### src/rtl/johnson_seq_ctrl_if.sv
// ---------------------------------------------------------------------------
// johnson_seq_ctrl_if
//   Command handshake between the pin-level command decode and the Johnson
//   counter sequencer.
//
//   cmd_valid  command present (master -> slave)
//   cmd_ready  command accepted when cmd_valid && cmd_ready (slave -> master)
//   cmd_op     00 STOP, 01 RUN, 10 SET_DIV, 11 CLEAR
//   cmd_dir    RUN direction: 0 shift up, 1 shift down
//   cmd_arg    RUN: step count (0 = free-run); SET_DIV: divider value
// ---------------------------------------------------------------------------
interface johnson_seq_ctrl_if;
    logic       cmd_valid;
    logic       cmd_ready;
    logic [1:0] cmd_op;
    logic       cmd_dir;
    logic [7:0] cmd_arg;

    modport master (
        output cmd_valid,
        output cmd_op,
        output cmd_dir,
        output cmd_arg,
        input  cmd_ready
    );

    modport slave (
        input  cmd_valid,
        input  cmd_op,
        input  cmd_dir,
        input  cmd_arg,
        output cmd_ready
    );
endinterface

### src/rtl/johnson_seq_ctrl.sv
// ---------------------------------------------------------------------------
// johnson_seq_ctrl
//   Command-driven sequencer for an 8-bit Johnson counter. Issues registered
//   shift / direction / clear strobes paced by a programmable prescaler,
//   runs a bounded step count or free-runs, and mirrors the counter position
//   in a 4-bit phase value.
//
//   Parameters
//     DIV_W     prescaler divider width (shift period = div+1 clocks)
//     CNT_W     step-count width
//
//   Ports
//     clk       system clock
//     rst_n     asynchronous reset, ACTIVE-HIGH despite the name
//     cmd       command handshake (johnson_seq_ctrl_if.slave)
//     jc_q      current counter value (only used by the illegal-code check)
//     jc_shift  one-cycle shift strobe to the counter
//     jc_dir    direction qualifying jc_shift
//     jc_clear  one-cycle synchronous clear strobe to the counter
//     phase     mirror of counter position, 0..15
//     busy      high while running
//     done      one-cycle pulse one cycle after the last bounded shift
//     err       sticky illegal-code flag
//
//   Optional feature (macro JSC_ILLEGAL_CHECK_EN)
//     When defined, jc_q is checked every cycle against the 16 legal Johnson
//     codes; an illegal value sets err and forces a clear pass, overriding
//     any command in that cycle. When undefined, jc_q is ignored and err = 0.
// ---------------------------------------------------------------------------
module johnson_seq_ctrl #(
    parameter int unsigned DIV_W = 8,
    parameter int unsigned CNT_W = 8
) (
    input  logic                clk,
    input  logic                rst_n,
    johnson_seq_ctrl_if.slave   cmd,
    input  logic [7:0]          jc_q,
    output logic                jc_shift,
    output logic                jc_dir,
    output logic                jc_clear,
    output logic [3:0]          phase,
    output logic                busy,
    output logic                done,
    output logic                err
);

    typedef enum logic [1:0] {
        IDLE = 2'b00,
        RUN  = 2'b01,
        CLR  = 2'b10,
        DONE = 2'b11
    } state_t;

    typedef enum logic [1:0] {
        OP_STOP    = 2'b00,
        OP_RUN     = 2'b01,
        OP_SET_DIV = 2'b10,
        OP_CLEAR   = 2'b11
    } op_t;

    state_t             state, state_d;
    logic [DIV_W-1:0]   div, div_d;
    logic [DIV_W-1:0]   pre_cnt, pre_d;
    logic [CNT_W-1:0]   remaining, rem_d;
    logic               free_run, free_d;
    logic               dir_d;
    logic [3:0]         phase_d;
    logic               shift_d;
    logic               accept;
    logic               clear_cmd;
    logic               force_clr;
    op_t                op;

    assign op            = op_t'(cmd.cmd_op);
    assign cmd.cmd_ready = (state == IDLE) || (state == RUN);
    assign accept        = cmd.cmd_valid && cmd.cmd_ready;

`ifdef JSC_ILLEGAL_CHECK_EN
    logic err_d;

    // Legal Johnson codes are a contiguous run of ones filled from the LSB
    // (00,01,03..FF) or their complements (FF,FE,FC..00).
    function automatic logic is_johnson(input logic [7:0] v);
        logic       ok;
        logic [8:0] m9;
        ok = 1'b0;
        for (int unsigned k = 0; k <= 8; k++) begin
            m9 = (9'd1 << k) - 9'd1;
            if ((v == m9[7:0]) || (v == ~m9[7:0])) begin
                ok = 1'b1;
            end
        end
        return ok;
    endfunction

    // The check is skipped while in CLR so the forced pass stays one cycle.
    assign force_clr = (state != CLR) && !is_johnson(jc_q);
`else
    logic unused_jc_q;

    assign unused_jc_q = ^jc_q;
    assign force_clr   = 1'b0;
`endif

    // -----------------------------------------------------------------------
    // Next-state / datapath decisions
    // -----------------------------------------------------------------------
    always_comb begin
        state_d   = state;
        div_d     = div;
        pre_d     = pre_cnt;
        rem_d     = remaining;
        free_d    = free_run;
        dir_d     = jc_dir;
        phase_d   = phase;
        shift_d   = 1'b0;
        clear_cmd = 1'b0;

        if (force_clr) begin
            state_d = CLR;
        end else begin
            case (state)
                IDLE, RUN: begin
                    if (accept && (op == OP_RUN)) begin
                        // Restart in RUN keeps phase; only the pacing resets.
                        dir_d   = cmd.cmd_dir;
                        rem_d   = CNT_W'(cmd.cmd_arg);
                        free_d  = (cmd.cmd_arg == 8'd0);
                        pre_d   = '0;
                        state_d = RUN;
                    end else if (accept && (op == OP_CLEAR)) begin
                        clear_cmd = 1'b1;
                        state_d   = CLR;
                    end else if (accept && (op == OP_STOP)) begin
                        state_d = IDLE;
                    end else begin
                        if (accept && (op == OP_SET_DIV)) begin
                            div_d = DIV_W'(cmd.cmd_arg);
                        end
                        // Compare uses the divider held this cycle, so a
                        // SET_DIV only affects the following compares and
                        // pre_cnt simply wraps if it is already past it.
                        if (state == RUN) begin
                            if (pre_cnt == div) begin
                                shift_d = 1'b1;
                                pre_d   = '0;
                                phase_d = jc_dir ? (phase - 4'd1) : (phase + 4'd1);
                                if (!free_run) begin
                                    rem_d = remaining - CNT_W'(1);
                                    if (remaining == CNT_W'(1)) begin
                                        state_d = DONE;
                                    end
                                end
                            end else begin
                                pre_d = pre_cnt + DIV_W'(1);
                            end
                        end
                    end
                end
                CLR:     state_d = IDLE;
                DONE:    state_d = IDLE;
                default: state_d = IDLE;
            endcase
        end

        // Phase and step count are zeroed on entry to CLR, coinciding with
        // the jc_clear strobe.
        if (state_d == CLR) begin
            phase_d = '0;
            rem_d   = '0;
            pre_d   = '0;
        end
    end

`ifdef JSC_ILLEGAL_CHECK_EN
    always_comb begin
        err_d = err;
        if (force_clr) begin
            err_d = 1'b1;
        end else if (clear_cmd) begin
            err_d = 1'b0;
        end
    end

    always_ff @(posedge clk or posedge rst_n) begin
        if (rst_n) begin
            err <= 1'b0;
        end else begin
            err <= err_d;
        end
    end
`else
    assign err = 1'b0;
`endif

    // -----------------------------------------------------------------------
    // State and registered outputs
    // -----------------------------------------------------------------------
    always_ff @(posedge clk or posedge rst_n) begin
        if (rst_n) begin
            state     <= IDLE;
            div       <= '0;
            pre_cnt   <= '0;
            remaining <= '0;
            free_run  <= 1'b0;
            jc_dir    <= 1'b0;
            phase     <= '0;
            jc_shift  <= 1'b0;
            jc_clear  <= 1'b0;
            busy      <= 1'b0;
            done      <= 1'b0;
        end else begin
            state     <= state_d;
            div       <= div_d;
            pre_cnt   <= pre_d;
            remaining <= rem_d;
            free_run  <= free_d;
            jc_dir    <= dir_d;
            phase     <= phase_d;
            jc_shift  <= shift_d;
            jc_clear  <= (state_d == CLR);
            busy      <= (state_d == RUN);
            // DONE is entered on the last shift edge, so done lands one
            // cycle after the final jc_shift.
            done      <= (state == DONE);
        end
    end

endmodule

### src/flat_wrapper.sv
// flat-port wrapper written by rule: the top's interface ports become plain ports
module johnson_seq_ctrl_flat 
#(
    parameter int unsigned DIV_W = 8,
    parameter int unsigned CNT_W = 8
)
  (clk, rst_n, jc_q, jc_shift, jc_dir, jc_clear, phase, busy, done, err, cmd_cmd_valid, cmd_cmd_op, cmd_cmd_dir, cmd_cmd_arg, cmd_cmd_ready);
  johnson_seq_ctrl_if cmd_i ();
  input  logic clk;
  input  logic rst_n;
  input  logic [7:0] jc_q;
  output logic jc_shift;
  output logic jc_dir;
  output logic jc_clear;
  output logic [3:0] phase;
  output logic busy;
  output logic done;
  output logic err;
  input wire logic [$bits(cmd_i.cmd_valid)-1:0] cmd_cmd_valid;
  input wire logic [$bits(cmd_i.cmd_op)-1:0] cmd_cmd_op;
  input wire logic [$bits(cmd_i.cmd_dir)-1:0] cmd_cmd_dir;
  input wire logic [$bits(cmd_i.cmd_arg)-1:0] cmd_cmd_arg;
  output wire logic [$bits(cmd_i.cmd_ready)-1:0] cmd_cmd_ready;
  assign cmd_i.cmd_valid = cmd_cmd_valid;
  assign cmd_i.cmd_op = cmd_cmd_op;
  assign cmd_i.cmd_dir = cmd_cmd_dir;
  assign cmd_i.cmd_arg = cmd_cmd_arg;
  assign cmd_cmd_ready = cmd_i.cmd_ready;
  johnson_seq_ctrl #(.DIV_W(DIV_W), .CNT_W(CNT_W)) u_core (.clk(clk), .rst_n(rst_n), .cmd(cmd_i), .jc_q(jc_q), .jc_shift(jc_shift), .jc_dir(jc_dir), .jc_clear(jc_clear), .phase(phase), .busy(busy), .done(done), .err(err));
endmodule
### config.mk
export PLATFORM = ihp-sg13g2
export DESIGN_NAME = johnson_seq_ctrl_flat
export DESIGN_NICKNAME = d
export VERILOG_FILES = /design/src/rtl/johnson_seq_ctrl_if.sv /design/src/rtl/johnson_seq_ctrl.sv /design/src/flat_wrapper.sv
export SDC_FILE = /design/constraint.sdc
export NUM_CORES = 1
export LEC_CHECK = 0
export BUFFER_PORTS_ARGS = -buffer_cell sg13g2_buf_2
export CORE_UTILIZATION = 46
export DETAILED_ROUTE_END_ITERATION = 16
export GPL_TIMING_DRIVEN = 0
export PLACE_DENSITY_LB_ADDON = 0.2
export SYNTH_ARGS = -nofsm -noshare
export SYNTH_HDL_FRONTEND = slang
export SYNTH_SLANG_ARGS = --single-unit
### constraint.sdc
create_clock -name clk -period 1.9 [get_ports clk]
set_input_delay 0.38 -clock clk [delete_from_list [all_inputs] [get_ports clk]]
set_output_delay 0.38 -clock clk [all_outputs]
set_load 0.03 [all_outputs]
# ---- After elaboration in Yosys (flattened, before gate mapping)
# Cells that the tools add are included.
dict set report word_totals {
  reg_bits 36
  input_bits 22
}
dict set report op_classes {
  n_reduce_logical 21
  eq_ne 16
  addsub 4
  mux 37
  bitwise_logic 3
}
# operator count
set op_table {}
lappend op_table {{2-to-1 mux 8 bit} 15}
lappend op_table {{2-to-1 mux 4 bit} 8}
lappend op_table {{2-to-1 mux 2 bit} 7}
lappend op_table {{AND reduction 6 bit} 2}
lappend op_table {{equality test 2 bit, second input constant} 5}
lappend op_table {{adder 8 x 1 -> 8 bit, second input constant} 1}
lappend op_table {{equality test 8 x 1 -> 1 bit, second input constant} 1}
lappend op_table {{equality test 8 bit} 1}
lappend op_table {{logical NOT 8 bit} 1}
lappend op_table {{subtractor 8 x 1 -> 8 bit, second input constant} 1}
lappend op_table {{equality test 2 x 1 -> 1 bit, second input constant} 3}
lappend op_table {{2-to-1 mux 1 bit} 6}
lappend op_table {{inequality test 2 bit, second input constant} 3}
lappend op_table {{inequality test 3 x 2 -> 1 bit, second input constant} 2}
lappend op_table {{nonzero test 2 bit} 3}
lappend op_table {{nonzero test 3 bit} 2}
lappend op_table {{logical AND 1 bit} 5}
lappend op_table {{AND reduction 5 bit} 1}
lappend op_table {{adder 4 x 1 -> 4 bit, second input constant} 1}
lappend op_table {{logical NOT 2 bit} 2}
lappend op_table {{case mux 2 bit (2 select lines)} 1}
lappend op_table {{AND reduction 4 bit} 1}
lappend op_table {{OR reduction 2 bit} 2}
lappend op_table {{subtractor 4 x 1 -> 4 bit, second input constant} 1}
lappend op_table {{4 further kinds} 6}

# ---- Longest topological paths before layout
dict set report depth {
  word_depth 12
  depth_mapped 7
  depth_no_buf 5
}

# ---- Worst setup path after synthesis
# OpenSTA, ideal clock, no wires.
dict set report synth_path {
  path_kind {in2reg}
  start {input port cmd_cmd_valid}
  end {register u_core.pre_cnt[6]}
  required_time_ps 1783
  t_arrival_ps 1085
  stages 6
  setup_time_ps 117
  setup_slack_ps 699
  path_cell_list {nor2b_2 o21ai_1 nand2_1 buf_2 nor4_1 a21o_1}
}
dict set report synth_between {
  elab_chain_cells 9
  elab_cells_between_ends 17
}
# item line_no
set synth_lines {}
lappend synth_lines {{from (decl)} flat_wrapper.sv:19} ;# input wire logic [$bits(cmd_i.cmd_valid)-1:0] cmd_cmd_valid;
lappend synth_lines {{logical AND 1 bit *} johnson_seq_ctrl.sv:76} ;# assign accept = cmd.cmd_valid && cmd.cmd_ready;
lappend synth_lines {{logical AND 1 bit} johnson_seq_ctrl.sv:134} ;# end else if (accept && (op == OP_STOP)) begin
lappend synth_lines {{2-to-1 mux 2 bit} johnson_seq_ctrl.sv:134}
lappend synth_lines {{2-to-1 mux 2 bit} johnson_seq_ctrl.sv:131} ;# end else if (accept && (op == OP_CLEAR)) begin
lappend synth_lines {{2-to-1 mux 2 bit} johnson_seq_ctrl.sv:124} ;# if (accept && (op == OP_RUN)) begin
lappend synth_lines {{case mux 2 bit (2 select lines)} johnson_seq_ctrl.sv:122} ;# case (state)
lappend synth_lines {{equality test 2 bit} johnson_seq_ctrl.sv:168} ;# if (state_d == CLR) begin
lappend synth_lines {{inequality test 3 x 2 -> 1 bit (no line), or another cell as far along} n/a}
lappend synth_lines {{AND reduction 4 bit (no line)} n/a}
lappend synth_lines {{to (signal assigned)} johnson_seq_ctrl.sv:215} ;# pre_cnt <= pre_d;
lappend synth_lines {{to (decl)} johnson_seq_ctrl.sv:63} ;# logic [DIV_W-1:0] pre_cnt, pre_d;
# Every way passes the cells marked *; elsewhere a longest branch is shown, timed or not. The select of a mux whose other input is x is not followed.
# A chain may end at the register's enable or synchronous reset.

# ---- Final worst setup path
# Ends and elaborated chain as after synthesis.

==> flow_summary.toml <==
[status]
outcome = "finished clean"

[worst_setup_path]
crit_path_max_fanout = 8
regToRegEndpoint = "u_core.phase[1]$_DFFE_PP0P_"
r2r_start = "u_core.pre_cnt[0]$_DFFE_PP0P_"
endpoint_kind = "flop"
worstPathRequired_ps = 2010
critPathArrivalTime_ps = 1540
regToRegSetupSlack_ps = 490
setup.worst_path.start = "cmd_cmd_valid"
rr_worst_depth = 7
crit_path_start_kind = "input port"
path_class = "in2reg"

[floorplan]
die_h_um = 125.1
initial_utilization_pct = 47.85
io_pins = 33
design.core.area_mm2 = 0.007804
well_tap_count = 0
die_x_um = 125.1
die_area_mm2 = 0.01565
core.rowCount = 23

[clocking]
tritoncts = "built"
post-cts-setup-buffer-count = 0
cts_max_level = 3
clkSinkCount = 36
cts-resized-gates = 0
root_buffer = "buf_4"
cts_inserted_buffers = 9
clk_latency_ps = 230
clockBufferDepth = 2
clk_pin_slew_ps = 40
cts_hold_buf = 0

[timing]
hold_violations = 0
setup_slack_ps = 465.9
tightest_slew_ps = 393.5
setup_viol = 0
fin_setup_tns_ps = 0
rsz0062_at_grt = "false"
fmax_ghz = 0.6973
skew_ps = 4.801
hold_ws_ps = 327.8
period_needed_ps = 1434
drv_fanout = 0
fin_crit_sh_pct = 75.48
slew_violations = 0
max_slew_margin_pct = 84.31

[final_layout]
antennaDiodeCount = 0
area_delta_synth_final_pct = 11.81
final-instance-count-excl-fill = 276
drive_gt1_share_pct = 14.49
final_nets = 296

[grt]
grt_antenna_before_repair = 0
grt_pass1_vias = 1857
grt_overflow = 0
grt_use_total_pct = 6.761
grt_max_degree = 9
grt_first_pass_wirelength_um = 11550

[yosys]
syn_area_per_cell_um2 = 16.31
netlist_top_cells_count = "dfrbpq_1, o21ai_1, nand3_1"
synthesis.area_mm2 = 0.003734
ys.flop_type = "dfrbpq_1"
yosysTopAreaCell = "dfrbpq_1"
ys_seq_area_share_pct = 47.23
yosysTopAreaCellShare_pct = 47.23
synth_area_leaders = "dfrbpq_1, o21ai_1, mux2_1"
ys_seq_elements = 36
synth_most_common_cell = "dfrbpq_1"
yosysUniqueCellTypes = 33
synthesis.nets = 251
syn_inst = 229
yosys_warnings = 1

[route]
drt-total-wl_um = 7396
vias = 1811
drt_iter0_markers = 88
drc = 0
first_pass_iters = 4
ant_nets = 0
wl_per_cell_um = 26.80
viasPerCell = 6.562

[power_and_ir_drop]
comb_power_share_pct = 20.0
power_density_mw_per_mm2 = 486.7
sw_frac_of_total_pct = 24.40
fin_total_pwr_mw = 2.032
power.switching_mw = 0.4958
ir_worst_vdd_uv = 4257
cellInternalPower_mw = 1.536
leakagePower_nw = 243.7
p_seq_share_pct = 62.7
p_clk_share_pct = 17.3

[worst_hold_path]
hold_end = "u_core.div[1]$_DFFE_PP0P_"
min_path_type = "reg2reg"
hold_start = "u_core.div[1]$_DFFE_PP0P_"
hold_depth = 1

[placement]
place_ws_ps = 261.6
finalWeightedCongestion = 0.4748
port_buffers = 23
post-dp-hpwl_um = 5664
post-place-cells = 263

[run]
cap_violations = 0
-- routing by layer --
metal   routed length [um]  global-route usage (%)
Metal5                   0                       0
Metal3                3402                   11.13
Metal2                3764                   16.26
Metal4                 229                  0.3044
-- flip-flops by register name, summed over array words and instances (netlist names) --
name / count
u_core.busy: 1
u_core.remaining: 8
u_core.state: 2
u_core.jc_dir: 1
u_core.pre_cnt: 8
u_core.jc_shift: 1
u_core.done: 1
u_core.free_run: 1
u_core.jc_clear: 1
u_core.phase: 4
u_core.div: 8
-- critical path, cell delays in order --
cell and delay, ps:
buf_2 90, nor2b_2 130, o21ai_1 200, nand2_1 150, buf_2 120, buf_1 170
nor4_1 190, a21o_1 100
-- cells in the final DEF, fill, tap and decap left out, types with 4 or more instances in the layout --
cell	Yosys	layout
a22oi_1	8	8
or2_1	4	4
a21o_1	5	5
buf_4	1	10
nor4_1	9	9
nor3_1	9	9
or4_1	8	8
nand4_1	5	5
a21oi_1	9	9
nor2_1	13	13
buf_2	2	25
mux2_1	9	9
nand2b_1	6	6
inv_1	10	14
xor2_1	5	5
dfrbpq_1	36	36
and2_1	8	8
nand2_1	15	15
o21ai_1	19	19
buf_1	6	17
xnor2_1	4	4
nand3_1	18	18
nor2b_1	5	5
-- power groups by stage --
stage          Sequential [mW]  Combinational [mW]  Clock, mW
6_report                  1.27               0.407      0.351
5_1_grt                   1.29               0.453      0.396
4_1_cts                   1.27               0.406      0.364
3_5_place_dp              1.28               0.402          0
3_3_place_gp              1.28               0.390          0
2_1_floorplan             1.27               0.288          0
-- logic make-up after synthesis --
| logic type | synth area share [%] |
|---|---|
| xor+xnor | 3.499 |
| buf+inv | 3.499 |
| mux | 4.374 |
| simple gates | 29.98 |
| other cells | 0.1944 |
| flops | 47.23 |
| compound gates | 11.22 |
-- cell type report --
cell class | instances | area [um^2]
Buffer | 9 | 76.20
Sequential cell | 36 | 1764
Timing Repair Buffer | 34 | 288.5
Multi-Input combinational cell | 173 | 1833
Tie cell | 1 | 7.258
Clock inverter | 4 | 21.77
Inverter | 10 | 54.43
Fill cell | 447 | 3629
Clock buffer | 9 | 130.6
-- through the flow --
step                utilization (%)  cell area (um^2)
global route                  53.50              4175
finish                        53.50              4175
global placement              50.52              3943
CTS                           53.50              4175
detailed placement            51.55              4023
floorplan                         -              3734
-- how the worst max path moves through the flow --
stage                                    endpoint  slack, ps
finish              u_core.pre_cnt[6]$_DFFE_PP0P_        470
global route        u_core.pre_cnt[7]$_DFFE_PP0P_        340
CTS                   u_core.phase[3]$_DFFE_PP0P_        490
detailed placement  u_core.pre_cnt[6]$_DFFE_PP0P_        260
global placement        u_core.div[3]$_DFFE_PP0P_        360
floorplan                   u_core.busy$_DFF_PP0_        690
Power figures use the tool's default switching activity.
